[src/rtl/saturn_alu_sequencer.sv]
// Nibble-serial sequencer for the Saturn ALU: walks begin..end (mod NIBBLES),
// chains the carry between nibbles and streams each result nibble to the register file.
module saturn_alu_sequencer #(
  parameter  int NIBBLES = 16,
  localparam int PW      = $clog2(NIBBLES)
) (
  input  logic          i_clk,
  input  logic          i_reset,
  input  logic          i_clk_en,
  input  logic          i_start,
  input  logic          i_abort,
  input  logic [4:0]    i_opcode,
  input  logic [PW-1:0] i_ptr_begin,
  input  logic [PW-1:0] i_ptr_end,
  input  logic          i_carry_in,
  input  logic [3:0]    i_calc_res_1_val,
  input  logic          i_calc_carry,
  output logic          o_busy,
  output logic [4:0]    o_alu_opcode,
  output logic          o_run,
  output logic          o_done,
  output logic [PW-1:0] o_calc_pos,
  output logic          o_prep_carry,
  output logic          o_wr_en,
  output logic [PW-1:0] o_wr_pos,
  output logic [3:0]    o_wr_val,
  output logic          o_carry_out,
  output logic          o_finish
);

  typedef enum logic [1:0] {
    S_IDLE = 2'd0,
    S_RUN  = 2'd1,
    S_DONE = 2'd2
  } state_t;

  state_t        state, state_nx;
  logic [4:0]    opcode_q;
  logic [PW-1:0] pos_q, end_q, pos_inc;
  logic          carry_q, cout_q;
  logic          accept, last;

  assign accept  = i_clk_en & i_start & ~i_abort;
  assign last    = (pos_q == end_q);
  assign pos_inc = (pos_q == PW'(NIBBLES - 1)) ? '0 : pos_q + 1'b1;

  always_ff @(posedge i_clk or negedge i_reset) begin
    if (!i_reset) state <= S_IDLE;
    else          state <= state_nx;
  end

  always_comb begin
    state_nx = state;
    o_busy   = 1'b0;
    o_run    = 1'b0;
    o_done   = 1'b0;
    o_wr_en  = 1'b0;
    o_wr_pos = '0;
    o_wr_val = '0;
    o_finish = 1'b0;
    case (state)
      S_IDLE: begin
        if (accept) state_nx = S_RUN;
      end
      S_RUN: begin
        o_busy   = 1'b1;
        o_run    = 1'b1;
        o_wr_en  = i_clk_en;
        o_wr_pos = pos_q;
        o_wr_val = i_calc_res_1_val;
        if (i_clk_en) begin
          if (i_abort)   state_nx = S_IDLE;
          else if (last) state_nx = S_DONE;
        end
      end
      S_DONE: begin
        o_busy   = 1'b1;
        o_run    = 1'b1;
        o_done   = 1'b1;
        // an abort landing on the DONE cycle suppresses completion
        o_finish = i_clk_en & ~i_abort;
        if (i_clk_en) state_nx = S_IDLE;
      end
      default: state_nx = S_IDLE;
    endcase
  end

  always_ff @(posedge i_clk or negedge i_reset) begin
    if (!i_reset) begin
      opcode_q <= '0;
      pos_q    <= '0;
      end_q    <= '0;
      carry_q  <= 1'b0;
      cout_q   <= 1'b0;
    end else if (i_clk_en) begin
      case (state)
        S_IDLE: begin
          if (accept) begin
            opcode_q <= i_opcode;
            pos_q    <= i_ptr_begin;
            end_q    <= i_ptr_end;
            carry_q  <= i_carry_in;
          end
        end
        S_RUN: begin
          carry_q <= i_calc_carry;
          if (!i_abort && !last) pos_q <= pos_inc;
        end
        S_DONE: begin
          if (!i_abort) cout_q <= carry_q;
        end
        default: ;
      endcase
    end
  end

  assign o_alu_opcode = opcode_q;
  assign o_calc_pos   = pos_q;
  assign o_prep_carry = carry_q;
  assign o_carry_out  = cout_q;

endmodule

[config.mk]
export PLATFORM = ihp-sg13g2
export DESIGN_NAME = saturn_alu_sequencer
export DESIGN_NICKNAME = d
export VERILOG_FILES = /design/src/rtl/saturn_alu_sequencer.sv
export SDC_FILE = /design/constraint.sdc
export NUM_CORES = 1
export LEC_CHECK = 0
export ABC_AREA = 0
export BUFFER_PORTS_ARGS = -buffer_cell sg13g2_buf_2
export CORE_MARGIN = 20
export CORE_UTILIZATION = 43
export CTS_CLUSTER_DIAMETER = 150
export CTS_CLUSTER_SIZE = 7
export DETAILED_ROUTE_END_ITERATION = 6
export PLACE_DENSITY_LB_ADDON = 0.25
export SYNTH_ARGS = -nofsm -noshare
export SYNTH_HDL_FRONTEND = slang
export SYNTH_SLANG_ARGS = --single-unit
[constraint.sdc]
create_clock -name i_clk -period 1.2 [get_ports i_clk]
set_clock_uncertainty 0.2 [all_clocks]
set_input_delay 0.24 -clock i_clk [delete_from_list [all_inputs] [get_ports i_clk]]
set_output_delay 0.24 -clock i_clk [all_outputs]
set_load 0.01 [all_outputs]
==> results of run 1 <==
[what timing repair did]
action	4_1_cts	5_1_grt
pin swaps	6	16
setup buffers	11	10
gates resized for setup	11	18
hold buffers	0	0
endpoints found under the setup margin	13	26
[layout make-up]
type	instances	area share, %
clock buffer	5	1.74
clock inverter	3	0.625
inverter	5	1.25
multi-input combinational	76	32.6
sequential	17	32.3
timing repair buffer	89	31.5
[metal layers]
metal | GRT usage [%] | part of all wire [%]
Metal2 | 15.3 | 52
Metal3 | 8.99 | 43
Metal4 | 0 | 5.1
Metal5 | 0 | 0
[synth_stat cells (all sizes together) (2+ instances only)]
cell,instances
dfrbpq,17
o21ai,12
and2,10
mux2,10
nand2,7
a21oi,6
nor2,6
inv,5
buf,4
nand3,4
xnor2,4
a22oi,3
nand2b,3
nor2b,3
nor3,2
[state kept, by name (all words and copies together), names as in the netlist]
name / count
o_alu_opcode: 5
end_q: 4
o_calc_pos: 4
state: 2
o_carry_out: 1
o_prep_carry: 1
[how the worst min path moves through the flow]
stage | endpoint | cells past startpoint | from | slack [ns]
after floorplan | o_prep_carry | 2 | o_prep_carry | 0.1
after global placement | o_prep_carry | 2 | o_prep_carry | 0.09
after detailed placement | o_prep_carry | 2 | o_prep_carry | 0.1
after CTS | state[1] | 1 | i_reset | 0.02
after global routing | state[1] | 1 | i_reset | 0.01
final | state[1] | 1 | i_reset | 0.02
[cell usage in the layout, fill, tap and decap left out, types with 5 or more instances in the layout]
cell             synthesis  final
sg13g2_dfrbpq_1         17     11
sg13g2_o21ai_1          12     12
sg13g2_mux2_1           10     10
sg13g2_dfrbpq_2          0      6
sg13g2_and2_1           10      9
sg13g2_buf_1             1     27
sg13g2_inv_1             5      7
sg13g2_buf_2             0     62
sg13g2_nand2_1           7      5
[power groups by stage]
stage	Combinational [uW]	Clock (uW)	Sequential [uW]
floorplan	523	0	1260
global placement	972	0	1210
detailed placement	986	0	1220
CTS	1110	227	1210
global route	1410	250	1250
finish	1290	222	1230
[worst max-delay path, delay by kind of cell (launching register included)]
family	cells	cell delay, ns
buf+inv	3	0.33
compound gates	3	0.27
flops	1	0.23
simple gates	1	0.15
[cells by family (layout without fill, tap and decap cells)]
group,count (synthesis),in the layout
AND/OR/NAND/NOR,40,40
XOR/XNOR,4,4
multiplexers,10,10
AO/OA/AOI/OAI,22,22
flip-flops,17,17
buffers and inverters,9,102
[through the flow]
step / setup TNS [ns] / util [%] / setup slack [ns] / total power (uW) / hold slack (ns)
finish: -0.835 / 68.2 / -0.104 / 2740 / 0.0224
floorplan: 0 / - / 0.0249 / 1780 / 0.0973
detailed placement: -0.381 / 59.3 / -0.0543 / 2210 / 0.0958
global placement: -0.0424 / 59.3 / -0.0123 / 2180 / 0.0868
global route: -2.21 / 68.2 / -0.177 / 2910 / 0.0103
CTS: -0.378 / 64.2 / -0.0422 / 2550 / 0.0154
==> summary.md, run 1 <==
Route
* **vias** 1,081
* **wire length on Metal3** 2020 um
* **Metal2 routed wirelength after detailed routing** 2460 um
* **Post-route DRC** 0
* **first-iteration detailed-routing DRC count** 61
* **total length of routed Metal4 wires** 240 um
* **Detailed Routing Iterations Pass 1** 4
* **ratio of routed vias to standard cells** 5.54
* **routed wire length** 4720 um
* **final antenna-violating net count** 0
* **WL per Instance** 24.2 um

Status
* **violations in the final reports** negative setup slack
* **run status** complete, but fails checks

Logic synthesis
* **count of unique library cells instantiated by Yosys** 24
* **cell accounting for the most synthesized area** sg13g2_dfrbpq_1
* **leading post-synthesis cells by cell area** sg13g2_dfrbpq_1, sg13g2_mux2_1, sg13g2_o21ai_1, sg13g2_and2_1, sg13g2_xnor2_1
* **number of warnings printed during yosys synthesis** 1
* **number of register bits inferred by synthesis** 17
* **combinational family with the most area after synthesis** simple AND/OR/NAND/NOR gates
* **complex-gate fraction of the synthesized area** 12.0%
* **xor and xnor area share after synthesis** 3.33%
* **sequential element share of the synthesized area** 47.8%
* **Primary FF master, synth** sg13g2_dfrbpq_1
* **Simple-Gate Fraction of Synth Area** 21.5%
* **synthesized instance count** 102
* **multiplexer area fraction after synthesis** 10.4%
* **Mapped Nets** 126
* **synthesized area per cell** 17.1 um2
* **summed instance area of the synthesized netlist** 1740 um2
* **post-synth top area share** 47.8%

STA
* **Min Clock Period, post-route** 1.30 ns
* **Final Worst Setup Slack** -0.104 ns
* **final-report max-slew violation count** 0
* **max-fanout violation count** 0
* **period utilisation layout** 109%
* **final hold violation count** 0
* **Setup violations, final** 22
* **maximum operating frequency** 767 MHz
* **Rel. slew slack** 91.7%
* **setup repair after global routing missed its margin** yes
* **Tightest Pin Transition** 0.207 ns

Placement
* **input/output buffers** 47
* **final RePlAce weighted congestion** 0.553
* **placed instance area** 2270 um2
* **Placed Instances** 166
* **placed wire-length estimate after detailed placement** 3480 um

Power and ir drop
* **switching part of the total power** 30.6%
* **part of the power in combinational logic** 47.1%
* **part of the power in registers** 44.8%
* **fraction of power consumed by the clock network** 8.1%
* **static leakage power** 0.0935 uW
* **total power divided by cell area** 1050 nW/um2
* **Max rail drop VDD** 39.5 mV
* **internal power** 1910 uW
* **Switch Pwr** 839 uW

GRT
* **overall track demand over capacity in global routing** 5.85%
* **total global routing overflow** 0
* **pin count of the biggest net entering global routing** 9
* **wire length of the first global-routing pass** 6750 um
* **initial antenna violation count** 0
* **number of global-route vias before repair** 1,038

Setup path
* **crit path to** o_calc_pos[0]
* **CP Class** flip-flop to flip-flop
* **series of cell instances along the critical path** buf_1 > buf_1 > nor4_2 > buf_2 > a21o_1 > o21ai_1 > o21ai_1
* **Crit path required time** 1.06 ns
* **worst setup path start** state[0]
* **Critical Path Source Type** flip-flop
* **slack of the worst reg-to-reg path** -0.10 ns
* **number of cells traversed by the worst register-to-register path** 7
* **endpoint type of the worst setup path** flip-flop
* **WP data arrival** 1.16 ns
* **highest cell delay on the worst timing path** 0.23 ns
* **r2r startpoint** state[0]
* **Worst Path Max Fanout** 3
* **Crit Reg-Reg Endpoint** o_calc_pos[0]
* **Max stage delay cell, worst path** sg13g2_dfrbpq_2

Floorplanning
* **width of the die** 104 um
* **die area** 10,700 um2
* **I/O pin count** 48
* **TAP cells** 0
* **# rows** 16
* **die span in y** 104 um
* **CORE AREA** 3830 um2
* **initial core utilization** 45.5%

CTS
* **Max H-tree Level** 2
* **cts bufs inserted** 5
* **root buffer selected by CTS** sg13g2_buf_2
* **worst-skew pair later-pin latency** 0.19 ns
* **register clock-pin slew on the reported worst setup and hold paths** 0.06 ns
* **CTS tree** done
* **number of clock sinks** 17
* **Longest Clk Path Bufs** 2

Final layout
* **Antenna diodes** 0
* **Reg area** 844 um2
* **fraction of final layout cells with drive strength greater than 1** 43.6%
* **area added between synthesis and finish** 50.0%
* **Multi-input gate area** 853 um2
* **filler cell count** 205
* **Design Area, Final** 2610 um2
* **Final nets** 218
* **number of standard cells in the layout, taps in and fillers out** 195

Job
* **max_cap viols** 0

Worst hold path
* **class of the tightest hold or removal check** input pin to async pin

No activity file was read; power rests on OpenSTA's default activity.
==> inputs of run 2 (changes only) <==
==> constraint.sdc (replaced) <==
create_clock -name i_clk -period 1.1 [get_ports i_clk]
set_clock_uncertainty 0.2 [all_clocks]
set_input_delay 0.22 -clock i_clk [delete_from_list [all_inputs] [get_ports i_clk]]
set_output_delay 0.22 -clock i_clk [all_outputs]
set_load 0.01 [all_outputs]
==> run 2 against run 1 <==
The run still ends with negative setup slack unresolved. First-iteration DRC count is 21% lower. Via count decreased by 4.0%. Cell count rose by 0.51%. Clock power grew 7%. Power grew 6.9%. Critical endpoint is now o_wr_pos[1]. Final area up 1.4%.
==> summary.md, run 2 (same netlist as run 1, synthesis figures left out) <==
Floorplanning
* **die span in y** 104 um, unchanged
* **# rows** 16, unchanged
* **CORE AREA** 3830 um2, unchanged
* **I/O pin count** 48, unchanged
* **die area** 10,700 um2, unchanged
* **width of the die** 104 um, unchanged
* **initial core utilization** 45.5%, unchanged
* **TAP cells** 0, unchanged

Power and ir drop
* **total power divided by cell area** 1110 nW/um2, +5.4%
* **Max rail drop VDD** 8.06 mV, -80%
* **static leakage power** 0.0917 uW, -2.0%
* **Pwr Total** 2930 uW, +6.9%

CTS
* **Longest Clk Path Bufs** 2, unchanged
* **cts bufs inserted** 5, unchanged
* **register clock-pin slew on the reported worst setup and hold paths** 0.06 ns, about the same
* **worst-skew pair later-pin latency** 0.18 ns, about the same
* **CTS tree** done
* **Max H-tree Level** 2, unchanged
* **number of clock sinks** 17, unchanged
* **root buffer selected by CTS** sg13g2_buf_2

Final layout
* **most common cell after layout, fill and taps aside** sg13g2_buf_2
* **Final nets** 219, +0.46%
* **Design Area, Final** 2650 um2, +1.4%
* **number of standard cells in the layout, taps in and fillers out** 196, +0.51%
* **Antenna diodes** 0, unchanged
* **Multi-input gate area** 864 um2, +1.3%
* **fraction of final layout cells with drive strength greater than 1** 48.5%, +4.9 points
* **flip-flop count of the largest register, all copies and words added** 5, unchanged
* **filler cell count** 201, -2.0%
* **final core utilization** 69.1%, +0.95 points
* **area added between synthesis and finish** 52.1%
* **commonest non-fill, non-tap cells in the layout** sg13g2_buf_2, sg13g2_buf_1, sg13g2_o21ai_1
* **Reg area** 851 um2, +0.86%

Setup path
* **WP data arrival** 0.79 ns, -0.37 ns
* **Crit path required time** 0.68 ns, -0.38 ns
* **crit path to** o_wr_pos[1]
* **Critical Path Source Type** flip-flop
* **number of cells traversed by the worst register-to-register path** 6, -1
* **CP Class** flip-flop to primary output
* **endpoint type of the worst setup path** primary output
* **slack of the worst reg-to-reg path** -0.11 ns, about the same
* **worst setup path start** state[0]
* **Crit Reg-Reg Endpoint** state[0]
* **Worst Path Max Fanout** 5, +2
* **r2r startpoint** o_calc_pos[0]

GRT
* **initial antenna violation count** 0, unchanged
* **overall track demand over capacity in global routing** 6.22%, +0.37 points
* **number of global-route vias before repair** 1,069, +3.0%
* **wire length of the first global-routing pass** 7110 um, +5.3%
* **Metal2 GRT Util** 16.7%, +1.5 points
* **Metal4 track utilization from global routing** 0%, unchanged
* **pin count of the biggest net entering global routing** 9, unchanged
* **Global Route Metal3 Usage** 9.19%, +0.20 points
* **total global routing overflow** 0, unchanged
* **grt peak-use layer** Metal2

STA
* **setup repair after global routing missed its margin** yes
* **maximum operating frequency** 824 MHz
* **max-fanout violation count** 0, unchanged
* **period utilisation layout** 110%
* **final-report max-slew violation count** 0, unchanged
* **Min Clock Period, post-route** 1.21 ns
* **Tightest Pin Transition** 0.187 ns, -0.0205 ns
* **final hold violation count** 0, unchanged
* **Rel. slew slack** 92.5%, +0.82 points
* **Final Worst Setup Slack** -0.114 ns, -0.00957 ns
* **Setup violations, final** 28, +27%

Placement
* **placed instance area** 2370 um2, +4.3%
* **placed wire-length estimate after detailed placement** 3620 um, +3.9%
* **Placed Instances** 175, +5.4%
* **final RePlAce weighted congestion** 0.585, +5.8%
* **input/output buffers** 47, unchanged

Status
* **run status** complete, but fails checks
* **violations in the final reports** negative setup slack

Route
* **Post-route DRC** 0, unchanged
* **routed wire length** 4690 um, -0.66%
* **Detailed Routing Iterations Pass 1** 4, unchanged
* **ratio of routed vias to standard cells** 5.30, -4.5%
* **first-iteration detailed-routing DRC count** 48, -21%
* **WL per Instance** 23.9 um, -1.2%
* **vias** 1,038, -4.0%
* **final antenna-violating net count** 0, unchanged

Job
* **max_cap viols** 0, unchanged

Worst hold path
* **class of the tightest hold or removal check** input pin to flip-flop

[run 2: cell types whose count changed in the layout (fill, tap and decap cells not counted), moves of 2 or more]
cell,change
sg13g2_dfrbpq_1,-4
sg13g2_dlygate4sd3_1,+2
sg13g2_buf_1,-4
sg13g2_dfrbpq_2,+4
sg13g2_buf_2,+4
[run 2: final cells by class]
type	count	share of cell area, %
clock inverter	3	0.616
multi-input combinational	76	32.6
sequential	17	32.1
inverter	5	1.30
clock buffer	5	1.71
timing repair buffer	90	31.6
[run 2: worst min path at each step]
stage,startpoint,end,depth (start not counted)
after floorplan,o_prep_carry,o_prep_carry,2
after global placement,o_prep_carry,o_prep_carry,2
after detailed placement,o_prep_carry,o_prep_carry,2
after CTS,i_reset,end_q[3],1
after global routing,i_ptr_end[2],end_q[2],2
final,i_ptr_end[2],end_q[2],2
[run 2: routing by layer]
metal	routed length, um	vias to the layer above
Metal1	-	552
Metal2	2600	461
Metal3	1990	25
Metal4	91	0
Metal5	0	-
[run 2: metrics by stage]
stage	hold slack [ns]	setup WS, ns	TNS [ns]
after global routing	0.00646	-0.213	-4.23
after floorplan	0.0973	-0.0208	-0.0342
after CTS	0.000843	-0.124	-2.42
after detailed placement	0.0870	-0.166	-2.33
after global placement	0.0880	-0.0927	-1.26
final	0.0222	-0.114	-2.35
[run 2: report_power, final]
| part | internal, uW | switching, uW |
|---|---|---|
| Sequential | 1240 | 109 |
| Combinational | 703 | 643 |
| Clock | 98.4 | 139 |
| Total | 2040 | 891 |
[run 2: critical path, stage by stage (launching register included)]
cell and delay (ns):
sg13g2_dfrbpq_2 0.23, sg13g2_buf_8 0.09, sg13g2_nand2b_2 0.06, sg13g2_buf_4 0.09, sg13g2_nor2_1 0.05, sg13g2_buf_2 0.09
[run 2: repair_timing]
item                       4_1_cts  5_1_grt
setup endpoints to repair       27       29
pin swaps                       12       10
gates resized for setup         21        8
setup buffers                    8        4
hold endpoints to repair         0        2
hold buffers                     0        2
